===== src/rtl/tdm_pkg.sv =====
// Shared TDM lane-mux definitions: FSM encoding, default geometry, lane-index width.
// Used by both the receive demux and the transmit-side serializer.
package tdm_pkg;

   typedef enum logic {
      HUNT    = 1'b0,
      COLLECT = 1'b1
   } tdm_state_t;

   localparam int unsigned DEF_CH_W    = 4;
   localparam int unsigned DEF_N_CH    = 4;
   localparam int unsigned DEF_TIMEOUT = 255;
   localparam int unsigned IDLE_W      = 16;

   function automatic int unsigned lane_w(input int unsigned n);
      return (n < 2) ? 1 : $clog2(n);
   endfunction

endpackage


===== src/rtl/tdm_timeout_ctr.sv =====
// Saturating idle-cycle counter; expired fires on the LIMIT-th consecutive inc cycle.
module tdm_timeout_ctr
   import tdm_pkg::*;
#(
   parameter int unsigned LIMIT = DEF_TIMEOUT
) (
   input  logic clk,
   input  logic rst_n,
   input  logic clr,
   input  logic inc,
   output logic expired
);

   localparam logic [IDLE_W-1:0] LIM = IDLE_W'(LIMIT);

   logic [IDLE_W-1:0] cnt;

   always_ff @(posedge clk or negedge rst_n) begin
      if (!rst_n) begin
         cnt <= '0;
      end else if (clr) begin
         cnt <= '0;
      end else if (inc && (cnt != LIM)) begin
         cnt <= cnt + 1'b1;
      end
   end

   // cnt holds completed idle cycles, so the current one is the LIMIT-th when cnt reaches LIMIT-1
   assign expired = inc && !clr && (cnt >= (LIM - 1'b1));

endmodule


===== src/rtl/tdm_demux_rx.sv =====
// TDM lane demultiplexer: rebuilds N_CH*CH_W-bit frames from tagged lane beats.
// Optional `define TDM_PARITY_EN adds par/par_err even-parity checking per beat.
module tdm_demux_rx
   import tdm_pkg::*;
#(
   parameter int unsigned CH_W    = DEF_CH_W,
   parameter int unsigned N_CH    = DEF_N_CH,
   parameter int unsigned TIMEOUT = DEF_TIMEOUT
) (
   input  logic                     clk,
   input  logic                     rst_n,
   input  logic                     en,
   input  logic                     valid,
   input  logic                     sof,
   input  logic [lane_w(N_CH)-1:0]  sel,
   input  logic [CH_W-1:0]          din,
`ifdef TDM_PARITY_EN
   input  logic                     par,
   output logic                     par_err,
`endif
   output logic [N_CH*CH_W-1:0]     dout,
   output logic                     frame_done,
   output logic                     locked,
   output logic                     seq_err
);

   localparam int unsigned SEL_W = lane_w(N_CH);
   localparam logic [SEL_W-1:0] LAST = SEL_W'(N_CH - 1);

   tdm_state_t                     state;
   logic [SEL_W-1:0]               exp_lane;
   logic [N_CH-2:0][CH_W-1:0]      shadow;

   logic counting;
   logic tmo_expired;
   logic par_ok;
   logic beat_ok;
   logic start;

   assign counting = en && (state == COLLECT) && (exp_lane != '0) && !valid;
   assign start    = sof && (sel == '0);
   assign beat_ok  = (sel == exp_lane) && (sof == (exp_lane == '0));

`ifdef TDM_PARITY_EN
   assign par_ok = ~^{din, par};
`else
   assign par_ok = 1'b1;
`endif

   tdm_timeout_ctr #(
      .LIMIT (TIMEOUT)
   ) u_tmo (
      .clk     (clk),
      .rst_n   (rst_n),
      .clr     (!counting),
      .inc     (counting),
      .expired (tmo_expired)
   );

   always_ff @(posedge clk or negedge rst_n) begin
      if (!rst_n) begin
         state      <= HUNT;
         exp_lane   <= '0;
         shadow     <= '0;
         dout       <= '0;
         frame_done <= 1'b0;
         locked     <= 1'b0;
         seq_err    <= 1'b0;
`ifdef TDM_PARITY_EN
         par_err    <= 1'b0;
`endif
      end else begin
         frame_done <= 1'b0;
         seq_err    <= 1'b0;
`ifdef TDM_PARITY_EN
         par_err    <= 1'b0;
`endif
         if (!en) begin
            state    <= HUNT;
            exp_lane <= '0;
            locked   <= 1'b0;
         end else if (valid && !par_ok) begin
`ifdef TDM_PARITY_EN
            par_err <= 1'b1;
`endif
            if (state == COLLECT) begin
               state    <= HUNT;
               exp_lane <= '0;
               locked   <= 1'b0;
            end
         end else begin
            case (state)
               HUNT: begin
                  if (valid && start) begin
                     shadow[0] <= din;
                     exp_lane  <= SEL_W'(1);
                     state     <= COLLECT;
                  end
               end
               COLLECT: begin
                  if (valid) begin
                     if (beat_ok) begin
                        if (exp_lane == LAST) begin
                           dout       <= {din, shadow};
                           frame_done <= 1'b1;
                           locked     <= 1'b1;
                           exp_lane   <= '0;
                        end else begin
                           for (int unsigned k = 0; k < N_CH - 1; k++) begin
                              if (sel == SEL_W'(k)) shadow[k] <= din;
                           end
                           exp_lane <= exp_lane + 1'b1;
                        end
                     end else begin
                        // an offending sof on lane 0 is itself a legal frame start
                        seq_err <= 1'b1;
                        locked  <= 1'b0;
                        if (start) begin
                           shadow[0] <= din;
                           exp_lane  <= SEL_W'(1);
                        end else begin
                           state    <= HUNT;
                           exp_lane <= '0;
                        end
                     end
                  end else if (tmo_expired) begin
                     seq_err  <= 1'b1;
                     locked   <= 1'b0;
                     state    <= HUNT;
                     exp_lane <= '0;
                  end
               end
               default: begin
                  state    <= HUNT;
                  exp_lane <= '0;
               end
            endcase
         end
      end
   end

endmodule


===== config.mk =====
export PLATFORM = asap7
export DESIGN_NAME = tdm_demux_rx
export DESIGN_NICKNAME = d
export VERILOG_FILES = /design/src/rtl/tdm_pkg.sv /design/src/rtl/tdm_timeout_ctr.sv /design/src/rtl/tdm_demux_rx.sv
export SDC_FILE = /design/constraint.sdc
export NUM_CORES = 1
export LEC_CHECK = 0
export BUFFER_PORTS_ARGS = -buffer_cell BUFx2_ASAP7_75t_R
export CAP_MARGIN = 20
export CORE_ASPECT_RATIO = 0.8
export CORE_MARGIN = 1
export CORE_UTILIZATION = 32
export CORNER = WC
export DETAILED_ROUTE_END_ITERATION = 10
export PLACE_DENSITY = 0.59
export REMOVE_ABC_BUFFERS = 1
export SLEW_MARGIN = 20
export SYNTH_ARGS = -nofsm -noshare
export SYNTH_HDL_FRONTEND = slang
export SYNTH_SLANG_ARGS = --single-unit

===== constraint.sdc =====
# times in ps, capacitances in fF
create_clock -name clk -period 490 [get_ports clk]
set_clock_uncertainty 15 [all_clocks]
set_input_delay 49 -clock clk [delete_from_list [all_inputs] [get_ports clk]]
set_output_delay 49 -clock clk [all_outputs]
set_load 0.5 [all_outputs]

# Word level (Yosys, flattened, before mapping)
# Index checks and enable logic that the tools add are counted.
# word_totals
ff_bits	50
in_bits	11
output_inout_bits	19
elab_cells	90
# classes
n_addsub	2
n_lt_le_gt_ge	1
eq_ne	17
muxes	40
n_bitwise	2
reduce_logical	18
# ops
cell	n
2-to-1 mux 16 bit	2
2-to-1 mux 4 bit	6
2-to-1 mux 1 bit	23
AND reduction 6 bit	3
adder 16 x 1 -> 16 bit, second input constant	1
greater-or-equal comparator 16 x 8 -> 1 bit, second input constant	1
inequality test 16 x 8 -> 1 bit, second input constant	1
2-to-1 mux 2 bit	6
logical AND 1 bit	8
inequality test 4 x 3 -> 1 bit, second input constant	2
one-hot mux 4 bit (2 select lines)	1
inequality test 3 x 1 -> 1 bit, second input constant	2
inequality test 3 bit, second input constant	2
AND reduction 5 bit	1
equality test 2 bit, second input constant	2
zero test 2 bit	2
inequality test 2 x 1 -> 1 bit, second input constant	2
inequality test 2 bit, second input constant	2
one-hot mux 2 bit (2 select lines)	1
inequality test 3 x 2 -> 1 bit, second input constant	1
AND reduction 3 bit	1
adder 2 x 1 -> 2 bit, second input constant	1
equality test 2 x 1 -> 1 bit, second input constant	1
equality test 2 bit	1
6 further kinds	7

# Logic depth before layout (Yosys ltp)
# logic_depth
ltp_word	8
mapped_depth	8
depth_no_buf	6

# Cells and area by module
# A second synthesis with hierarchy kept.
# hier_totals
cells_unflattened	256
hier_area_um2	38.039
# modules_own_cells
module	instances	cells_each	area_each_um2	seq_area_each_um2
tdm_demux_rx	1	167	24.276	12.889
tdm_timeout_ctr	1	89	13.764	6.065

# Worst setup path after synthesis
# No wires, ideal clock.
# synth_timing
path_kind	reg2reg
start	register u_tmo.cnt[1]
end	register u_tmo.cnt[15]
setup_ps	33.9
arrival_time_ps	481.6
required_time_ps	441.1
setup_slack_ps	-40.5
stages_incl_launch_ff	7
path_buffers	0
path_cell_list	DFFASRHQNx1 OR4x1 OR5x1 OR3x1 OR3x1 XOR2x2 AND2x2
# synth_via
elab_chain_cells	3
# synth_rtl
element	line	text
start, declared	tdm_timeout_ctr.sv:16	logic [IDLE_W-1:0] cnt;
start signal, assigned	tdm_timeout_ctr.sv:24	cnt <= cnt + 1'b1;
adder 16 x 1 -> 16 bit / inequality test 16 x 8 -> 1 bit (equally long branches)	tdm_timeout_ctr.sv:24, tdm_timeout_ctr.sv:23	
2-to-1 mux 16 bit / logical AND 1 bit (equally long branches)	tdm_timeout_ctr.sv:23	end else if (inc && (cnt != LIM)) begin
2-to-1 mux 16 bit / inequality test 2 x 1 -> 1 bit (equally long branches)	n/a	
# Several ways; a longest one is shown, not always the timed one. The select of a mux whose other input is x is not followed.
# A chain may end at the register's enable or synchronous reset.

# Worst setup path in the final report
# layout_timing
start	register u_tmo.cnt[3]
end	register u_tmo.cnt[15]
# Same word-level chain as after synthesis.

==> impl_metrics.csv <==
group,metric,value,unit
grt,use_m3,9.75,%
sta,worstMarginPinSlew,189,ps
floorplan,die_h,11.5,um
power,ir_drop,0.00121,V
yosys,yosys_register_bits,50,
floorplan,start_util,32.4,%
sta,report.final.slew_viol_count,0,
grt,busiest_layer,"M2",
critical_path,path_max_fanout,2,
routing,drtAntennaViolNets,0,
sta,fin_crit,473,ps
cts,clk_pin_slew_worst_paths,40,ps
power,p_leak,0.479,uW
critical_path,arrival,516,ps
grt,grt_pass1_wl,1.10,mm
routing,viasPerCell,5.87,
yosys,syn_inst,241,
routing,finalWirelength,643,um
cts,htreeDepth,2,
floorplan,core_region_area,112,sq um
cts,numCtsBuffers,5,
sta,relSlewSlack,41.0,%
yosys,avgSynthCellArea,0.151,sq um
sta,fmax,2.12,GHz
final_layout,nets,355,
sta,setup_tns,0,ps
cts,clk_latency,84,ps
grt,use_m2,12.4,%
sta,fin_crit_sh,96.5,%
critical_path,cp-end-kind,"flip-flop",
placement,dpl_worst_slack,20.9,ps
yosys,yosysTopAreaCell,"DFFASRHQNx1",
routing,wl_m3,293,um
run_status,status,"finished clean",
grt,grt_usage,5.16,%
routing,wl_m2,290,um
final_layout,drive_gt1_share,34.2,%
sta,rsz0062_at_grt,"false",
yosys,synth_area,36.4,sq um
yosys,yosys-top-cells-area,"DFFASRHQNx1 52%, NAND2x1 6.3%, OA21x2 5.0%",
final_layout,synthToLayoutAreaGrowth,23.9,%
cts,cts-resized-gates,0,
cts,cts.sinks,50,
final_layout,diodes,0,
sta,setup_viol,0,
sta,worst_slack,17.2,ps
routing,drt_first_pass_iters,3,
routing,vias,2437,
routing,wire_per_inst,1.55,um
floorplan,dieArea,161,sq um
placement,routabilityCongestion,0.511,
floorplan,io_pins,30,
worst_hold_path,min_path_type,"input port to flip-flop",
yosys,synth_top_area_share,52.1,%
routing,wl_m4,36,um
cts,cts_tree,"built",
grt,m4_usage,1.34,%
sta,hold_viol,0,
critical_path,worstSetupPathType,"flip-flop to flip-flop",
routing,drc,0,
power,powerDensity,3210,nW/um^2
placement,portBuffers,29,
yosys,yosys_warnings,1,
critical_path,start_kind,"flip-flop",
yosys,synth.distinct_cells,27,
grt,first_global_vias,2385,
critical_path,cp_data_required_time,533,ps
run,max_cap_viol_count,0,
grt,grt_max_degree,29,
placement,dpl.hpwl,485,um
floorplan,die_w,13.9,um
cts,cts_root_buffer,"BUFx4",
routing,drt_iter0_drc,88,
grt,gr-total-overflow,0,
yosys,seq_area_frac_synth,52.1,%
cts,clockBufferDepth,2,
floorplan,num_rows,35,
## what timing repair did
item / in CTS / in global routing
setup buffers: 0 / 0
hold endpoints to repair: 44 / 1
endpoints found under the setup margin: 0 / 0
hold buffers: 6 / 1
## cells by family after synthesis
logic type,after synthesis,synth area share (%)
buf+inv,39,5.41
other cells,1,0.120
compound gates,50,16.0
xor+xnor,7,3.13
flops,50,52.1
simple gates,94,23.3
## per-stage QoR
| stage | power [uW] | hold WS (ps) | utilization (%) | instance area, sq um | cells |
|---|---|---|---|---|---|
| 4_1_cts | 146 | 1.34 | 40.1 | 45.0 | 414 |
| 5_1_grt | 150 | 6.28 | 40.2 | 45.1 | 415 |
| 3_3_place_gp | 88.6 | 71.6 | 38.8 | 43.6 | 400 |
| 3_5_place_dp | 88.8 | 71.8 | 38.8 | 43.6 | 400 |
| 6_report | 145 | 8.72 | 40.2 | 45.1 | 415 |
| 2_1_floorplan | 83.5 | 5.75 | - | 37.9 | 282 |
## flip-flops by register name, indices dropped and copies added (netlist names)
name,count
dout,16
exp_lane,2
frame_done,1
locked,1
seq_err,1
shadow,12
state,1
u_tmo.cnt,16
## cells in the mapped netlist
library cell / number
AOI21x1: 9
AND4x1: 3
NAND2x1: 26
OR5x1: 2
AND2x2: 20
OR4x1: 5
OA21x2: 18
AO21x1: 9
DFFASRHQNx1: 50
AO31x2: 2
INVx1: 31
OR3x1: 12
BUFx3: 2
AO211x2: 1
OR2x2: 5
NOR3x1: 1
AOI211x1: 1
NOR2x1: 3
AND3x1: 17
OA31x2: 1
AO32x1: 2
OAI21x1: 5
TIEHIx1: 1
BUFx2: 6
XOR2x2: 6
OA211x2: 2
XOR2x1: 1
## critical path, stage by stage (launching register included)
cell and delay (ps):
DFFASRHQNx1 99, OR4x1 70, OR5x1 80, OR3x1 51, OR3x1 53, XOR2x2 53, AND2x2 28
## power breakdown
part	switching, uW	internal [uW]
combinational	9.35	6.63
sequential	1.82	69.0
clock	30.1	27.4
total	41.3	103
## path summary, 6_finish.rpt
| check | slack (ps) | end | cells after the start | from |
|---|---|---|---|---|
| min in group asynchronous | 20 | u_tmo.cnt[13] | 3 | rst_n |
| setup / recovery | 17 | u_tmo.cnt[15] | 6 | u_tmo.cnt[3] |
| hold / removal | 9 | locked | 3 | en |
| hold reg to reg | 71 | dout[2] | 1 | shadow[2] |
| setup reg to reg | 17 | u_tmo.cnt[15] | 6 | u_tmo.cnt[3] |
| max in group asynchronous | 293 | dout[2] | 4 | rst_n |
## cells in the final DEF, fill, tap and decap left out, types with 6 or more instances in the layout
cell         instances
BUFx2               52
DFFASRHQNx1         50
TIEHIx1             50
INVx1               31
NAND2x1             26
AND2x2              20
OA21x2              18
AND3x1              17
OR3x1               12
AOI21x1              9
AO21x1               9
XOR2x2               6
## metal layers
layer | share of wire [%] | vias up
M7 | 0 | -
M6 | 0 | 0
M5 | 3.4 | 0
M4 | 5.6 | 21
M3 | 46 | 82
M2 | 45 | 1385
M1 | - | 949
## layout make-up
cell class	instances	area, sq um
clock buffers	7	0.889
fillers	584	67.2
well taps	70	2.04
repair buffers	55	4.14
clock inverters	1	0.0875
tie cells	50	2.19
inverters	31	1.36
flip-flops and latches	50	19.0
multi-input cells	151	15.4
No activity file was read; power rests on OpenSTA's default activity.
